## config.mk

```make
export PLATFORM = asap7
export DESIGN_NAME = tilt_conditioner
export DESIGN_NICKNAME = d
export VERILOG_FILES = /design/src/rtl/tilt_pkg.sv /design/src/rtl/tilt_axis_fsm.sv /design/src/rtl/tilt_conditioner.sv
export SDC_FILE = /design/constraint.sdc
export NUM_CORES = 1
export LEC_CHECK = 0
export ABC_CLOCK_PERIOD_IN_PS = 220
export BUFFER_PORTS_ARGS = -buffer_cell BUFx3_ASAP7_75t_R
export CORE_ASPECT_RATIO = 2
export CORE_MARGIN = 3
export CORE_UTILIZATION = 40
export CORNER = BC
export CTS_CLUSTER_SIZE = 16
export DETAILED_ROUTE_END_ITERATION = 12
export SYNTH_ARGS = -nofsm -noshare
export SYNTH_HDL_FRONTEND = slang
export SYNTH_HIERARCHICAL = 1
export SYNTH_MINIMUM_KEEP_SIZE = 0
export SYNTH_SLANG_ARGS = --single-unit
```

## constraint.sdc

```tcl
# times in ps, capacitances in fF
create_clock -name slowclk -period 220 [get_ports slowclk]
set_input_delay 22 -clock slowclk [delete_from_list [all_inputs] [get_ports slowclk]]
set_output_delay 22 -clock slowclk [all_outputs]
set_load 0.5 [all_outputs]
```

## src/rtl/tilt_pkg.sv

```systemverilog
// tilt_pkg: per-axis tilt state encoding and default thresholds shared by the
// tilt conditioner and its axis state machines.
package tilt_pkg;
  typedef enum logic [2:0] {CENTER, POS_PEND, POS, NEG_PEND, NEG} tilt_state_t;
  localparam int DEF_AVG_DEPTH = 4;
  localparam int DEF_DEAD_ZONE = 128;
  localparam int DEF_HYST = 32;
  localparam int DEF_HOLD_SAMPLES = 2;
endpackage

```

## src/rtl/tilt_axis_fsm.sv

```systemverilog
// tilt_axis_fsm: dead-zone/hysteresis tilt classifier for one filtered axis;
// the state only moves when upd marks a fresh filtered sample.
module tilt_axis_fsm
  import tilt_pkg::*;
#(
  parameter int DEAD_ZONE = DEF_DEAD_ZONE,
  parameter int HYST = DEF_HYST,
  parameter int HOLD_SAMPLES = DEF_HOLD_SAMPLES
) (
  input  logic               slowclk,
  input  logic               reset_n,
  input  logic               upd,
  input  logic signed [15:0] filt,
  output logic               pos,
  output logic               neg
);
  localparam int CW = $clog2(HOLD_SAMPLES + 1);
  localparam logic signed [15:0] ENTER = 16'(DEAD_ZONE);
  localparam logic signed [15:0] LEAVE = 16'(DEAD_ZONE - HYST);
  localparam logic [CW-1:0] HOLD = CW'(HOLD_SAMPLES);
  tilt_state_t state, state_nxt;
  logic [CW-1:0] cnt, cnt_nxt, cnt_inc;
  logic above, below;
  always_comb begin
    above = filt > ENTER;
    below = filt < -ENTER;
    cnt_inc = cnt + 1'b1;
    state_nxt = state;
    cnt_nxt = cnt;
    if (upd)
      case (state)
        CENTER: begin
          state_nxt = above ? (HOLD_SAMPLES == 1 ? POS : POS_PEND)
                    : below ? (HOLD_SAMPLES == 1 ? NEG : NEG_PEND) : CENTER;
          cnt_nxt = (above || below) && HOLD_SAMPLES > 1 ? CW'(1) : '0;
        end
        POS_PEND: begin
          state_nxt = !above ? CENTER : cnt_inc == HOLD ? POS : POS_PEND;
          cnt_nxt = above && cnt_inc != HOLD ? cnt_inc : '0;
        end
        NEG_PEND: begin
          state_nxt = !below ? CENTER : cnt_inc == HOLD ? NEG : NEG_PEND;
          cnt_nxt = below && cnt_inc != HOLD ? cnt_inc : '0;
        end
        POS: state_nxt = filt < LEAVE ? CENTER : POS;
        NEG: state_nxt = filt > -LEAVE ? CENTER : NEG;
        default: state_nxt = CENTER;
      endcase
  end
  always_ff @(posedge slowclk or negedge reset_n)
    if (!reset_n) begin
      state <= CENTER;
      cnt <= '0;
    end else begin
      state <= state_nxt;
      cnt <= cnt_nxt;
    end
  assign pos = state == POS;
  assign neg = state == NEG;
endmodule

```

## src/rtl/tilt_conditioner.sv

```systemverilog
// tilt_conditioner: accelerometer X/Y to left/right/up/down commands. Moving
// average filter enabled by TILT_CONDITIONER_AVG_EN, otherwise raw pass-through.
module tilt_conditioner
  import tilt_pkg::*;
#(
  parameter int AVG_DEPTH = DEF_AVG_DEPTH,
  parameter int DEAD_ZONE = DEF_DEAD_ZONE,
  parameter int HYST = DEF_HYST,
  parameter int HOLD_SAMPLES = DEF_HOLD_SAMPLES
) (
  input  logic               slowclk,
  input  logic               reset_n,
  input  logic               sample_valid,
  input  logic signed [15:0] data_x,
  input  logic signed [15:0] data_y,
  output logic signed [15:0] filt_x,
  output logic signed [15:0] filt_y,
  output logic               left,
  output logic               right,
  output logic               up,
  output logic               down,
  output logic               dir_valid
);
  if (AVG_DEPTH < 1 || AVG_DEPTH > 16 || (AVG_DEPTH & (AVG_DEPTH - 1)) != 0 || HOLD_SAMPLES < 1)
    $error("tilt_conditioner: bad AVG_DEPTH or HOLD_SAMPLES");
  logic raw_valid, filt_valid;
  logic signed [15:0] din [2];
  logic signed [15:0] filt [2];
  logic [1:0] pos, neg;
  assign din[0] = data_x;
  assign din[1] = data_y;
  always_ff @(posedge slowclk or negedge reset_n)
    if (!reset_n) begin
      raw_valid <= 1'b0;
      filt_valid <= 1'b0;
      dir_valid <= 1'b0;
    end else begin
      raw_valid <= sample_valid;
      filt_valid <= raw_valid;
      dir_valid <= filt_valid;
    end
  for (genvar a = 0; a < 2; a++) begin : ax
    logic signed [15:0] raw, f;
    always_ff @(posedge slowclk or negedge reset_n)
      if (!reset_n) raw <= '0;
      else if (sample_valid) raw <= din[a];
`ifdef TILT_CONDITIONER_AVG_EN
    localparam int L = $clog2(AVG_DEPTH);
    localparam int SW = 16 + L;
    logic signed [15:0] win [AVG_DEPTH];
    logic signed [SW-1:0] sum, sum_nxt;
    assign sum_nxt = sum + SW'(raw) - SW'(win[AVG_DEPTH-1]);
    // Arithmetic shift of the exact sum gives floor rounding for negatives.
    always_ff @(posedge slowclk or negedge reset_n)
      if (!reset_n) begin
        win <= '{default: '0};
        sum <= '0;
        f <= '0;
      end else if (raw_valid) begin
        win[0] <= raw;
        for (int i = 1; i < AVG_DEPTH; i++) win[i] <= win[i-1];
        sum <= sum_nxt;
        f <= 16'(sum_nxt >>> L);
      end
`else
    always_ff @(posedge slowclk or negedge reset_n)
      if (!reset_n) f <= '0;
      else if (raw_valid) f <= raw;
`endif
    assign filt[a] = f;
    tilt_axis_fsm #(
      .DEAD_ZONE(DEAD_ZONE),
      .HYST(HYST),
      .HOLD_SAMPLES(HOLD_SAMPLES)
    ) fsm (
      .slowclk(slowclk),
      .reset_n(reset_n),
      .upd(filt_valid),
      .filt(f),
      .pos(pos[a]),
      .neg(neg[a])
    );
  end
  assign filt_x = filt[0];
  assign filt_y = filt[1];
  assign left = pos[0];
  assign right = neg[0];
  assign down = pos[1];
  assign up = neg[1];
endmodule
```

---- Yosys cells after proc, flatten, opt, wreduce, memory -nomap -nowiden ----
Index checks and enable logic that the tools add are counted.
storage, ports and cells
  register bits ........................... 77
  input bits .............................. 35
  output and inout port bits .............. 37
  logic and storage cells ................. 71
operators by class
  add/subtract/negate cells ............... 2
  $lt $le $gt $ge ......................... 8
  equal/unequal tests ..................... 12
  muxes and demuxes ....................... 26
  reduce and logical (&&, ||, !) cells .... 12
operator list
  kind                                                             count
  less-than comparator 16 x 8 -> 1 bit (second input constant)     4
  greater-than comparator 16 x 8 -> 1 bit (second input constant)  2
  greater-than comparator 16 x 9 -> 1 bit (second input constant)  2
  two-way mux 3 bit                                                10
  case mux 3 bit (5 select lines)                                  2
  two-way mux 2 bit                                                10
  equality test 3 x 2 -> 1 bit (second input constant)             4
  case mux 2 bit (3 select lines)                                  2
  equality test 3 x 1 -> 1 bit (second input constant)             2
  equality test 3 bit (second input constant)                      2
  logical NOT 3 bit                                                2
  nonzero test 3 bit                                               2
  adder 2 x 1 -> 2 bit (second input constant)                     2
  equality test 2 bit (second input constant)                      2
  logical AND 1 bit                                                4
  inequality test 2 bit (second input constant)                    2
  AND reduction 2 bit                                              2
  logical OR 1 bit                                                 2
  two-way mux 1 bit                                                2

---- Longest topological paths before layout ----
Gate-level depths: netlist (run 1).
  depth in word-level cells ............... 5
  gate-level depth with buffers ........... 6
  mapped depth without buffers ............ 6

---- By module ----
The synthesis (run 1) kept the hierarchy.
by module, submodules not included
  module            times used  cells each  area an instance (µm²)  seq. area each (µm²)
  tilt_conditioner  1           246         41.495                  25.398
  tilt_axis_fsm     2           56          6.576                   1.895

---- Least setup slack after synthesis (run 1) ----
No wires, ideal clock.
  path kind ............................... register -> register
  start point ............................. reg ax[0].f[4] (netlist: filt_x[4])
  end point ............................... reg ax[0].fsm.state[0]
  library setup time ...................... 5.8 ps
  data arrival time ....................... 163.3 ps
  data required time ...................... 214.2 ps
  slack ................................... 51.0 ps
  stages on the path, launching flop included .. 7
  path buffers ............................ 0
  clock period less this slack ............ 169.0 ps
  cells stage by stage .................... DFFASRHQNx1 > INVx1 > OR5x1 > OA211x2 > OR2x2 > OA21x2 > AO221x2
between the ends
  longest elaborated chain between the ends .. 4
  elaborated cells on any way between the ends .. 7
  those cells by class .................... 2 x order compare; 5 x mux
RTL lines
  what                                  RTL line                text
  start: declaration                    tilt_conditioner.sv:43  logic signed [15:0] raw, f;
  start signal: assignment              tilt_conditioner.sv:68  else if (raw_valid) f <= raw;
  less-than comparator 16 x 8 -> 1 bit  tilt_axis_fsm.sv:26     below = filt < -ENTER;
  two-way mux 2 bit                     tilt_axis_fsm.sv:34     : below ? (HOLD_SAMPLES == 1 ? NEG : NEG_PEND) : CENTER;
  two-way mux 3 bit                     tilt_axis_fsm.sv:33     state_nxt = above ? (HOLD_SAMPLES == 1 ? POS : POS_PEND)
  case mux 3 bit (5 select lines) *     tilt_axis_fsm.sv:31     case (state)
  end signal: assignment                tilt_axis_fsm.sv:55     state <= state_nxt;
  end: declaration                      tilt_axis_fsm.sv:21     tilt_state_t state, state_nxt;
Every way passes the cells marked *; elsewhere a longest branch is shown, timed or not.
A chain may end at the register's enable or synchronous reset.

---- Worst setup path after layout (run 1) ----
  start point ............................. reg ax[1].fsm.state[1]
  end point ............................... out down
between the ends
  longest elaborated chain between the ends .. 1
RTL lines
  what                          RTL line                text
  start: declaration            tilt_axis_fsm.sv:21
  start signal: assignment      tilt_axis_fsm.sv:55
  equality test 3 x 2 -> 1 bit  tilt_axis_fsm.sv:58     assign pos = state == POS;
  end: declaration              tilt_conditioner.sv:21  output logic down,
Every way passes these cells.

==> summary.md, run 1 <==
| Metric | Value |
|---|---|
| ANT cells | `0` |
| Root Driver | `BUFx4` |
| Fin cells | `690` |
| Most frequent cell after synthesis | `DFFASRHQNx1` |
| Reg-to-Reg Start | `filt_x[4]` |
| Clk buf depth | `2` |
| Worst setup SP type | `flop` |
| Post-layout min period | `183 ps` |
| Vias in the first global route | `3,697` |
| Worst rel slew slack | `0.516` |
| Reg2Reg Capture Point | `ax[0].fsm/state[0]` |
| Post-CTS Hold Fix Bufs | `65` |
| CP endpoint kind | `primary output` |
| Largest net degree at the start of global routing | `66` |
| Clock transition at path regs | `16 ps` |
| CP required | `198 ps` |
| Pre-antenna DRT Iters | `4` |
| Layout cell share with drive strength beyond 1 | `0.412` |
| Remaining Overflow, GRT | `0` |
| Yosys top cell by area | `DFFASRHQNx1` |
| Status | `finished, final reports clean` |
| CTS sink cnt | `77` |
| Seq cells post-synth | `77` |
| CP max stage delay | `61 ps` |
| Clk_skew | `3.95 ps` |
| Area Overhead vs Synth | `31.5%` |
| Clock latency on the worst-skew pair | `48 ps` |
| Setup_tns | `0 ps` |
| H-tree lvl count | `3` |
| Endpoints failing setup | `0` |
| Yosys warns | `34` |
| Worst Tran Pin Value | `155 ps` |
| Register area share after synthesis | `0.534` |
| Final antenna-violating net count | `0` |
| Maximum vdd drop | `0.00412 V` |
| First-pass GRT wire length | `1.93 mm` |
| Max Fclk | `5460 MHz` |
| Total routed wirelength | `1.24 mm` |
| Per-cell routed wire length | `1.79 um` |
| Post-Syn Instances | `358` |
| Period utilization | `0.833` |
| Crit-path max FO | `7` |
| Top Ports | `72` |
| Syn Std Cell Area | `54.6 um^2` |
| Die Area | `321 um^2` |
| GPL Wtd Cong | `0.536` |
| Post-synth top flop | `DFFASRHQNx1` |
| Die H | `22.5 um` |
| Floorplan row count | `60` |
| Leakage | `0.0327 uW` |
| CP Cell Sequence | `INVx2 -> AND3x1 -> BUFx3` |
| # resized after CTS | `0` |
| Die X | `14.3 um` |
| R2r setup slk | `37 ps` |
| Netlist cell types | `28` |
| Hold Path Class | `input port to asynchronous set/reset pin` |
| Async set or reset register ratio after synthesis | `1.00` |
| # Post-CTS Setup Buffers | `0` |
| CTS Buf Count | `9` |
| RSZ-0062 raised after global routing | `false` |
| Largest cells by area after synthesis | `DFFASRHQNx1 53%, OA21x2 8.0%, NAND2x1 5.9%` |
| DRC viols | `0` |
| Vias | `3,812` |
| Post-synth top cells | `77 x DFFASRHQNx1, 48 x INVx1, 43 x OA21x2` |
| Area of the core | `133 um^2` |
| Overall power | `1330 uW` |
| Initial Util | `0.411` |
| Total GRT Usage | `0.0467` |
| TritonCTS clock tree | `done` |
| Cells on worst reg2reg path | `6` |
| Inst Count DP | `610` |
| Slew Limit Fails | `0` |
| Layout net count | `602` |
| Port bufs | `71` |
| Hold Fails Final Rpt | `0` |
| Initial DRC Count | `136` |
| Post-DP HPWL | `917 um` |
| Post-synth top area share | `0.534` |
| Synthesized area per cell | `0.153 um^2` |
| Max-cap violations | `0` |
| Power Density | `18,500 mW/mm^2` |
| Vias/cell | `5.52` |
| Slowest cell on crit path | `DFFASRHQNx1` |
| WS Path Type | `flop to primary output` |
| Worst EP arrival | `161 ps` |
[layer usage]
layer | routed length, um | GRT usage | vias up
M1 | - | - | 1515
M2 | 397 | 0.0817 | 2102
M3 | 657 | 0.100 | 150
M4 | 123 | 0.0264 | 45
M5 | 59 | 0.0186 | 0
M6 | 0 | 0 | 0
M7 | 0 | 0 | -
[through the flow]
stage	hold slack, ps	utilization	setup WS (ps)	instance area (um^2)
finish	5.71	0.540	36.8	71.9
global route	4.97	0.540	30.3	71.9
CTS	0.488	0.540	36.2	71.8
detailed placement	32.8	0.491	40.8	65.3
global placement	32.6	0.491	42.7	65.3
floorplan	5.10	-	51.0	57.9
[registers in the layout, summed over array words and instances (netlist names)]
name,count
ax.fsm/cnt,4
raw_valid,1
ax.raw,32
dir_valid,1
ax.fsm/state,6
filt_valid,1
filt_y,16
filt_x,16
[power by group]
part | internal (uW) | switching, uW | leakage [uW]
sequential | 509 | 61.4 | 0.00905
combinational | 212 | 179 | 0.0222
clock | 201 | 168 | 0.00146
total | 922 | 408 | 0.0327
[area by class of cell]
class	count	area, um^2
multi-input combinational	212	20.5
inverter	51	2.33
fill	726	61.1
timing repair buffer	139	11.3
tie	77	3.37
sequential	77	29.2
clock buffer	14	1.76
tap	120	3.50
[placed cells by master, fill, tap and decap left out]
master       count
OR2x2            4
NAND2x1         37
AND2x2           4
OR3x1            6
OR5x1            2
AO221x2          2
BUFx6f           1
OA211x2          6
DFFASRHQNx1     77
AND5x1           4
AO221x1          2
INVx2            2
AO32x1           2
TIEHIx1         77
NOR2x1          37
AND3x1           8
OA21x2          43
AO21x1          23
AND4x1           6
BUFx12           3
NAND3x1          2
BUFx2           68
BUFx3           72
BUFx4            9
INVx1           48
INVx6            1
AO21x2          20
OR4x1            2
AOI21x1          2
[cell families (layout without fill, tap and decap cells)]
logic type,count (synthesis),in the layout,share of synthesized area
other cells,3,77,0.00240
simple gates,112,112,0.187
flops,77,77,0.534
compound gates,100,100,0.187
buf+inv,66,204,0.0891
[how the worst max path moves through the flow]
stage | startpoint | endpoint | slack, ps | cells after the start
after floorplan | filt_x[4] | ax[0].fsm/state[0] | 51 | 6
after global placement | filt_x[4] | ax[0].fsm/state[0] | 43 | 6
after detailed placement | filt_x[3] | ax[0].fsm/state[0] | 41 | 6
after CTS | ax[0].fsm/state[1] | left | 36 | 3
after global routing | ax[0].fsm/state[1] | left | 30 | 3
final | ax[1].fsm/state[1] | down | 37 | 3
[worst max-delay path, delay by kind of cell, from the launching register on]
kind / cells / cell delay [ps]
simple gates: 1 / 23
flops: 1 / 61
buf+inv: 2 / 30
(Power assumes the default switching activity.)
==> run 2: changes to the inputs <==
ABC_AREA = 1   (was default)
ABC_CLOCK_PERIOD_IN_PS = 160   (was 220)
clock period = 160 ps   (was 220 ps; I/O delays follow)
==> run 2 against run 1 <==
  * Largest power group is now combinational logic
  * Power increased by 64%
  * Design area increased by 36%
  * Critical path type is now flop to flop
  * The run now ends with negative setup slack unresolved
  * Non-clock buffer count increased by 114
  * Largest cell class is now multi-input gates
  * Global-route usage increased by 0.30 points
  * Sequential share of layout area decreased by 11 points
  * Final cell count increased by 40%
  * Via count increased by 28%
==> summary.md, run 2 <==
| Metric | Value |
|---|---|
| Vias in the first global route | `4,955 (+34%)` |
| Inst Count DP | `836 (+37%)` |
| Most frequent cell after synthesis | `NAND2x1` |
| Synthesized area per cell | `0.138 um^2 (-9.8%)` |
| Final Cell Area | `97.5 um^2 (+36%)` |
| Period utilization | `1.04` |
| Final antenna-violating net count | `0 (unchanged)` |
| DR WL M3 | `819 um (+25%)` |
| Initial DRC Count | `56 (-59%)` |
| Layout net count | `860 (+43%)` |
| Die H | `24.6 um (+9.1%)` |
| Final setup margin | `-6.25 ps (-43.0 ps)` |
| Yosys warns | `34 (unchanged)` |
| Clk_skew | `3.63 ps (-0.314 ps)` |
| H-tree lvl count | `3 (unchanged)` |
| CP required | `193 ps (-5 ps)` |
| Worst EP arrival | `200 ps (+38 ps)` |
| Violated checks | `negative setup slack` |
| Clock latency on the worst-skew pair | `48 ps (about the same)` |
| Power Density | `22,400 mW/mm^2 (+21%)` |
| Seq cells post-synth | `77 (unchanged)` |
| Clock transition at path regs | `18 ps (+2 ps)` |
| Endpoints failing setup | `9 (+9)` |
| Status | `finished with violations` |
| Largest register FFs | `32 (unchanged)` |
| Area of the core | `167 um^2 (+26%)` |
| WS Path Type | `flop to flop` |
| Commonest non-fill, non-tap cells in the layout | `143 x BUFx3, 108 x NAND2x1, 105 x BUFx2` |
| Largest cells by area after synthesis | `DFFASRHQNx1 42%, NAND2x1 14%, NAND2x2 13%` |
| Max Fclk | `6010 MHz` |
| Layout cell share with drive strength beyond 1 | `0.460 (+0.0473)` |
| Netlist cell types | `23 (-18%)` |
| Largest Register | `ax.raw` |
| Post-synth top cells | `112 x NAND2x1, 96 x INVx1, 77 x DFFASRHQNx1` |
| Vias/cell | `5.06 (-8.4%)` |
| Worst rel slew slack | `0.779 (+0.263)` |
| Floorplan row count | `67 (+12%)` |
| M2 WL | `442 um (+11%)` |
| DRC viols | `0 (unchanged)` |
| Worst Tran Pin Value | `70.7 ps (-84.1 ps)` |
| DR WL M4 | `142 um (+15%)` |
| Dpl cell area | `86.7 um^2 (+33%)` |
| Per-cell routed wire length | `1.52 um (-15%)` |
| TritonCTS clock tree | `done` |
| Area Overhead vs Synth | `41.3%` |
| ANT cells | `0 (unchanged)` |
| Register area share after synthesis | `0.423 (-0.111)` |
| Post-synth top flop | `DFFASRHQNx1` |
| Hold Path Class | `input port to flop` |
| Pre-antenna DRT Iters | `3 (-1)` |
| Die Area | `376 um^2 (+17%)` |
| CTS sink cnt | `77 (unchanged)` |
| Post-layout min period | `166 ps` |
| CTS Buf Count | `9 (unchanged)` |
| Remaining Overflow, GRT | `0 (unchanged)` |
| Hold Fails Final Rpt | `0 (unchanged)` |
| Total routed wirelength | `1.46 mm (+18%)` |
| Clk buf depth | `2 (unchanged)` |
| Commonest non-fill, non-tap cell in the layout | `BUFx3` |
| Syn Std Cell Area | `69.0 um^2 (+26%)` |
| Post-Syn Instances | `501 (+40%)` |
| Port bufs | `71 (unchanged)` |
| Yosys top cell by area | `DFFASRHQNx1` |
| First-pass GRT wire length | `2.40 mm (+24%)` |
| Top Ports | `72 (unchanged)` |
| Worst setup SP type | `flop` |
| Max-cap violations | `0 (unchanged)` |
| CP endpoint kind | `flop` |
| Initial Util | `0.413 (+0.00206)` |
| Crit-path max FO | `5 (-2)` |
| R2r setup slk | `-6 ps (-44 ps)` |
| Largest net degree at the start of global routing | `34 (-48%)` |
| GPL Wtd Cong | `0.551 (+2.9%)` |
| Vias | `4,872 (+28%)` |
| RSZ-0062 raised after global routing | `true` |
| Async set or reset register ratio after synthesis | `1.00 (unchanged)` |
| Overall power | `2190 uW (+64%)` |
| Total GRT Usage | `0.0497 (+0.00305)` |
| Post-layout util | `0.583 (+0.0429)` |
| Leakage | `0.0524 uW (+61%)` |
| Die X | `15.3 um (+7.2%)` |
| Post-DP HPWL | `1.14 mm (+25%)` |
| Maximum vdd drop | `0.00625 V (+52%)` |
| Post-Place Worst Slack | `-6.85 ps (-47.7 ps)` |
| Fin cells | `963 (+40%)` |
| Root Driver | `BUFx4` |
| Slew Limit Fails | `0 (unchanged)` |
| Post-synth top area share | `0.423 (-0.111)` |
## run 2: cell count changes in the layout (fill, tap and decap cells not counted), moves of 10 or more
cell and change:
BUFx3 +71, NAND2x1 +71, NAND2x2 +66, OA21x2 -41, OAI21x1 +40, BUFx2 +37
INVx1 +26, INVx2 +26, AO21x1 -23, AO21x2 -20, AOI21x1 +10
## run 2: area by class of cell
cell class                      count  area (um^2)
Sequential cell                    77         29.2
Multi-Input combinational cell    304         33.0
Clock buffer                       15         1.78
Inverter                          103         5.06
Fill cell                         962         69.6
Tie cell                           77         3.37
Timing Repair Buffer              253         21.1
Tap cell                          134         3.91
## run 2: power by group
| group | switching (uW) | internal, uW |
|---|---|---|
| clock | 239 | 270 |
| combinational | 483 | 440 |
| sequential | 66.5 | 688 |
| total | 788 | 1400 |
## run 2: layer usage
metal / vias to the layer above / part of all wire / GRT usage
M1: 2040 / - / -
M2: 2633 / 0.30 / 0.0833
M3: 156 / 0.56 / 0.113
M4: 43 / 0.097 / 0.0268
M5: 0 / 0.038 / 0.0161
M6: 0 / 0 / 0
M7: - / 0 / 0
## run 2: timing repair
action | 4_1_cts | 5_1_grt
hold endpoints to repair | 53 | 1
endpoints found under the setup margin | 14 | 17
hold buffers | 101 | 1
pin swaps | 9 | 20
resized for setup | 13 | 9
setup buffers | 8 | 5
## run 2: cell families after synthesis
| logic type | Yosys count | share of synthesized area |
|---|---|---|
| AND/OR/NAND/NOR | 244 | 0.369 |
| buffers and inverters | 117 | 0.102 |
| flip-flops | 77 | 0.423 |
| AO/OA/AOI/OAI | 58 | 0.0993 |
| other | 3 | 0.00190 |
| XOR/XNOR | 2 | 0.00465 |
## run 2: per-stage QoR
stage	setup TNS (ps)	hold slack [ps]
finish	-36.1	3.24
global route	-115	0.486
CTS	-43.9	0.277
detailed placement	-36.0	22.7
global placement	-10.4	22.7
floorplan	0	-0.903
## run 2: final timing paths
kind / from / to / cells past startpoint
min in group asynchronous: reset_n / ax[1].raw[11] / 4
max in group asynchronous: reset_n / filt_y[8] / 4
setup reg to reg: filt_x[14] / ax[0].fsm/state[0] / 9
hold / removal: data_x[11] / ax[0].raw[11] / 5
setup / recovery: filt_x[14] / ax[0].fsm/state[0] / 9
hold reg to reg: ax[1].raw[0] / ax[1].raw[0] / 1
## run 2: worst max-delay path, stage by stage, from the launching register on
cell and delay [ps]:
DFFASRHQNx1 44, INVx2 16, NOR2x1 11, NAND2x1 12, NOR2x1 12, NAND2x1 11, NAND2x1 10, OAI21x1 16
NOR2x1 11, AOI21x1 9
==> run 3: changes to the inputs <==
CORE_UTILIZATION = 26   (was 40)
==> run 3 against run 2 <==
  * The flow still finishes with violations (negative setup slack)
  * Fmax is 1.0% higher
  * Routed wire length is 2.3% higher
  * Final cell count up 0.31%
  * Sequential share of layout area is essentially flat
  * Global-route usage shrank 1.2 points
  * Critical path depth is the same
  * Design area about the same
  * Critical endpoint is now ax[1].fsm/state[0]
==> summary.md, run 3 (same netlist as run 2, synthesis figures left out) <==
| Metric | Value |
|---|---|
| Final antenna-violating net count | `0 (unchanged)` |
| Reg-to-Reg Start | `filt_y[13]` |
| CTS sink cnt | `77 (unchanged)` |
| DRC viols | `0 (unchanged)` |
| Area of the core | `260 um^2 (+55%)` |
| Post-DP HPWL | `1.20 mm (+5.1%)` |
| Die Area | `509 um^2 (+35%)` |
| Commonest non-fill, non-tap cell in the layout | `BUFx3` |
| Top Ports | `72 (unchanged)` |
| Reg2Reg Capture Point | `ax[1].fsm/state[0]` |
| Initial Util | `0.266 (-0.147)` |
| Final Cell Area | `97.5 um^2 (about the same)` |
| Max-cap violations | `0 (unchanged)` |
| Maximum vdd drop | `0.00575 V (-8.0%)` |
| Final setup margin | `-4.53 ps (+1.72 ps)` |
| Worst rel slew slack | `0.755 (-0.0243)` |
| Slew Limit Fails | `0 (unchanged)` |
| Dpl cell area | `87.8 um^2 (+1.2%)` |
| CP endpoint kind | `flop` |
| Root Driver | `BUFx8` |
| Clk buf depth | `2 (unchanged)` |
| Hold Fails Final Rpt | `0 (unchanged)` |
| Worst Tran Pin Value | `78.5 ps (+7.79 ps)` |
| Pre-antenna DRT Iters | `2 (-1)` |
| Largest net degree at the start of global routing | `28 (-18%)` |
| Area Overhead vs Synth | `41.3% (about the same)` |
| Endpoints failing setup | `8 (-1)` |
| Fin cells | `966 (+0.31%)` |
| Status | `finished with violations` |
| TritonCTS clock tree | `done` |
| Floorplan row count | `84 (+25%)` |
| Vias in the first global route | `4,767 (-3.8%)` |
| Remaining Overflow, GRT | `0 (unchanged)` |
| Vias/cell | `4.83 (-4.4%)` |
| Worst setup SP type | `flop` |
| Clock transition at path regs | `13 ps (-5 ps)` |
| Crit-path max FO | `3 (-2)` |
| Per-cell routed wire length | `1.55 um (+2.0%)` |
| Clock latency on the worst-skew pair | `43 ps (-6 ps)` |
| Max Fclk | `6080 MHz (+1.0%)` |
| Post-layout util | `0.376 (-0.208)` |
| Inst Count DP | `868 (+3.8%)` |
| Power Density | `24,300 mW/mm^2 (+8.4%)` |
| DR WL M4 | `151 um (+6.3%)` |
| Clk_skew | `3.06 ps (-0.575 ps)` |
| Worst EP arrival | `193 ps (-6 ps)` |
| M2 WL | `477 um (+7.9%)` |
| Leakage | `0.0519 uW (-0.97%)` |
| ANT cells | `0 (unchanged)` |
| Total GRT Usage | `0.0378 (-0.0120)` |
| Die H | `29.0 um (+18%)` |
| RSZ-0062 raised after global routing | `true` |
| Vias | `4,670 (-4.1%)` |
| Setup_tns | `-22.6 ps (+13.5 ps)` |
| Die X | `17.5 um (+15%)` |
| Violated checks | `negative setup slack` |
| Overall power | `2370 uW (+8.5%)` |
| Initial DRC Count | `53 (-5.4%)` |
| First-pass GRT wire length | `2.37 mm (-1.2%)` |
| Layout cell share with drive strength beyond 1 | `0.440 (-0.0197)` |
| Largest register FFs | `32 (unchanged)` |
| GPL Wtd Cong | `0.511 (-7.4%)` |
| CP required | `189 ps (-5 ps)` |
| Layout net count | `828 (-3.7%)` |
| Post-layout min period | `165 ps (-1.72 ps)` |
| R2r setup slk | `-5 ps (+2 ps)` |
| Commonest non-fill, non-tap cells in the layout | `136 x BUFx3, 107 x NAND2x1, 77 x DFFASRHQNx1, 77 x TIEHIx1, 75 x INVx1` |
| Largest Register | `ax.raw` |
| Cells on worst reg2reg path | `9 (unchanged)` |
| Hold Path Class | `input port to asynchronous set/reset pin` |
| DR WL M3 | `787 um (-3.9%)` |
| WS Path Type | `flop to flop` |
| Total routed wirelength | `1.49 mm (+2.3%)` |
| CTS Buf Count | `9 (unchanged)` |
| Period utilization | `1.03 (-0.0107)` |
| H-tree lvl count | `3 (unchanged)` |
| Port bufs | `71 (unchanged)` |
## run 3: changes by cell type in the layout (fill, tap and decap cells not counted), sizes merged
cell / before / now
BUF: 268 / 236
INV: 103 / 104
## run 3: worst max path at each step
| stage | start | end | cells past startpoint |
|---|---|---|---|
| finish | filt_y[13] | ax[1].fsm/state[0] | 9 |
| CTS | filt_y[13] | ax[1].fsm/state[0] | 9 |
| global placement | filt_y[11] | ax[1].fsm/state[0] | 9 |
| detailed placement | filt_y[8] | ax[1].fsm/state[0] | 8 |
| floorplan | filt_y[13] | ax[1].fsm/state[0] | 9 |
| global route | filt_y[7] | ax[1].fsm/cnt[0] | 10 |
## run 3: timing repair
item / in CTS / in global routing
setup endpoints to repair: 14 / 14
hold endpoints to repair: 43 / 0
hold buffers: 71 / 0
setup buffers: 7 / 4
pin swaps: 17 / 9
gates resized for setup: 15 / 7
## run 3: final cells by class
class	instances	area, um^2
clock inverters	1	0.102
repair buffers	221	19.1
inverters	103	5.04
flip-flops and latches	77	29.2
multi-input cells	304	33.2
fillers	1291	162
clock buffers	15	2.64
well taps	168	4.90
tie cells	77	3.37
## run 3: metrics by stage
step / setup WS [ps] / hold WS [ps]
detailed placement: -4.76 / 19.8
global route: -12.6 / 1.87
global placement: -3.44 / 19.9
finish: -4.53 / 2.33
CTS: -5.46 / 0.673
floorplan: 0.0419 / -0.903
## run 3: metal layers
| metal | vias to the layer above | part of all wire | track usage |
|---|---|---|---|
| M1 | 1977 | - | - |
| M2 | 2500 | 0.32 | 0.0642 |
| M3 | 143 | 0.53 | 0.0818 |
| M4 | 48 | 0.10 | 0.0209 |
| M5 | 2 | 0.051 | 0.0166 |
| M6 | 0 | 0 | 0 |
| M7 | - | 0 | 0 |
## run 3: worst max-delay path, cell delays in order (launching register included)
cell and delay, ps:
DFFASRHQNx1 42, INVx2 14, NOR2x2 12, NAND2x2 11, NOR2x1 12, NAND2x1 13, NAND2x1 10, OAI21x1 16
NOR2x1 11, AOI21x1 9
## run 3: power breakdown
group	switching (uW)	leakage, uW	internal [uW]
sequential	66.6	0.00888	691
clock	272	0.00241	434
combinational	482	0.0406	426
total	820	0.0519	1550
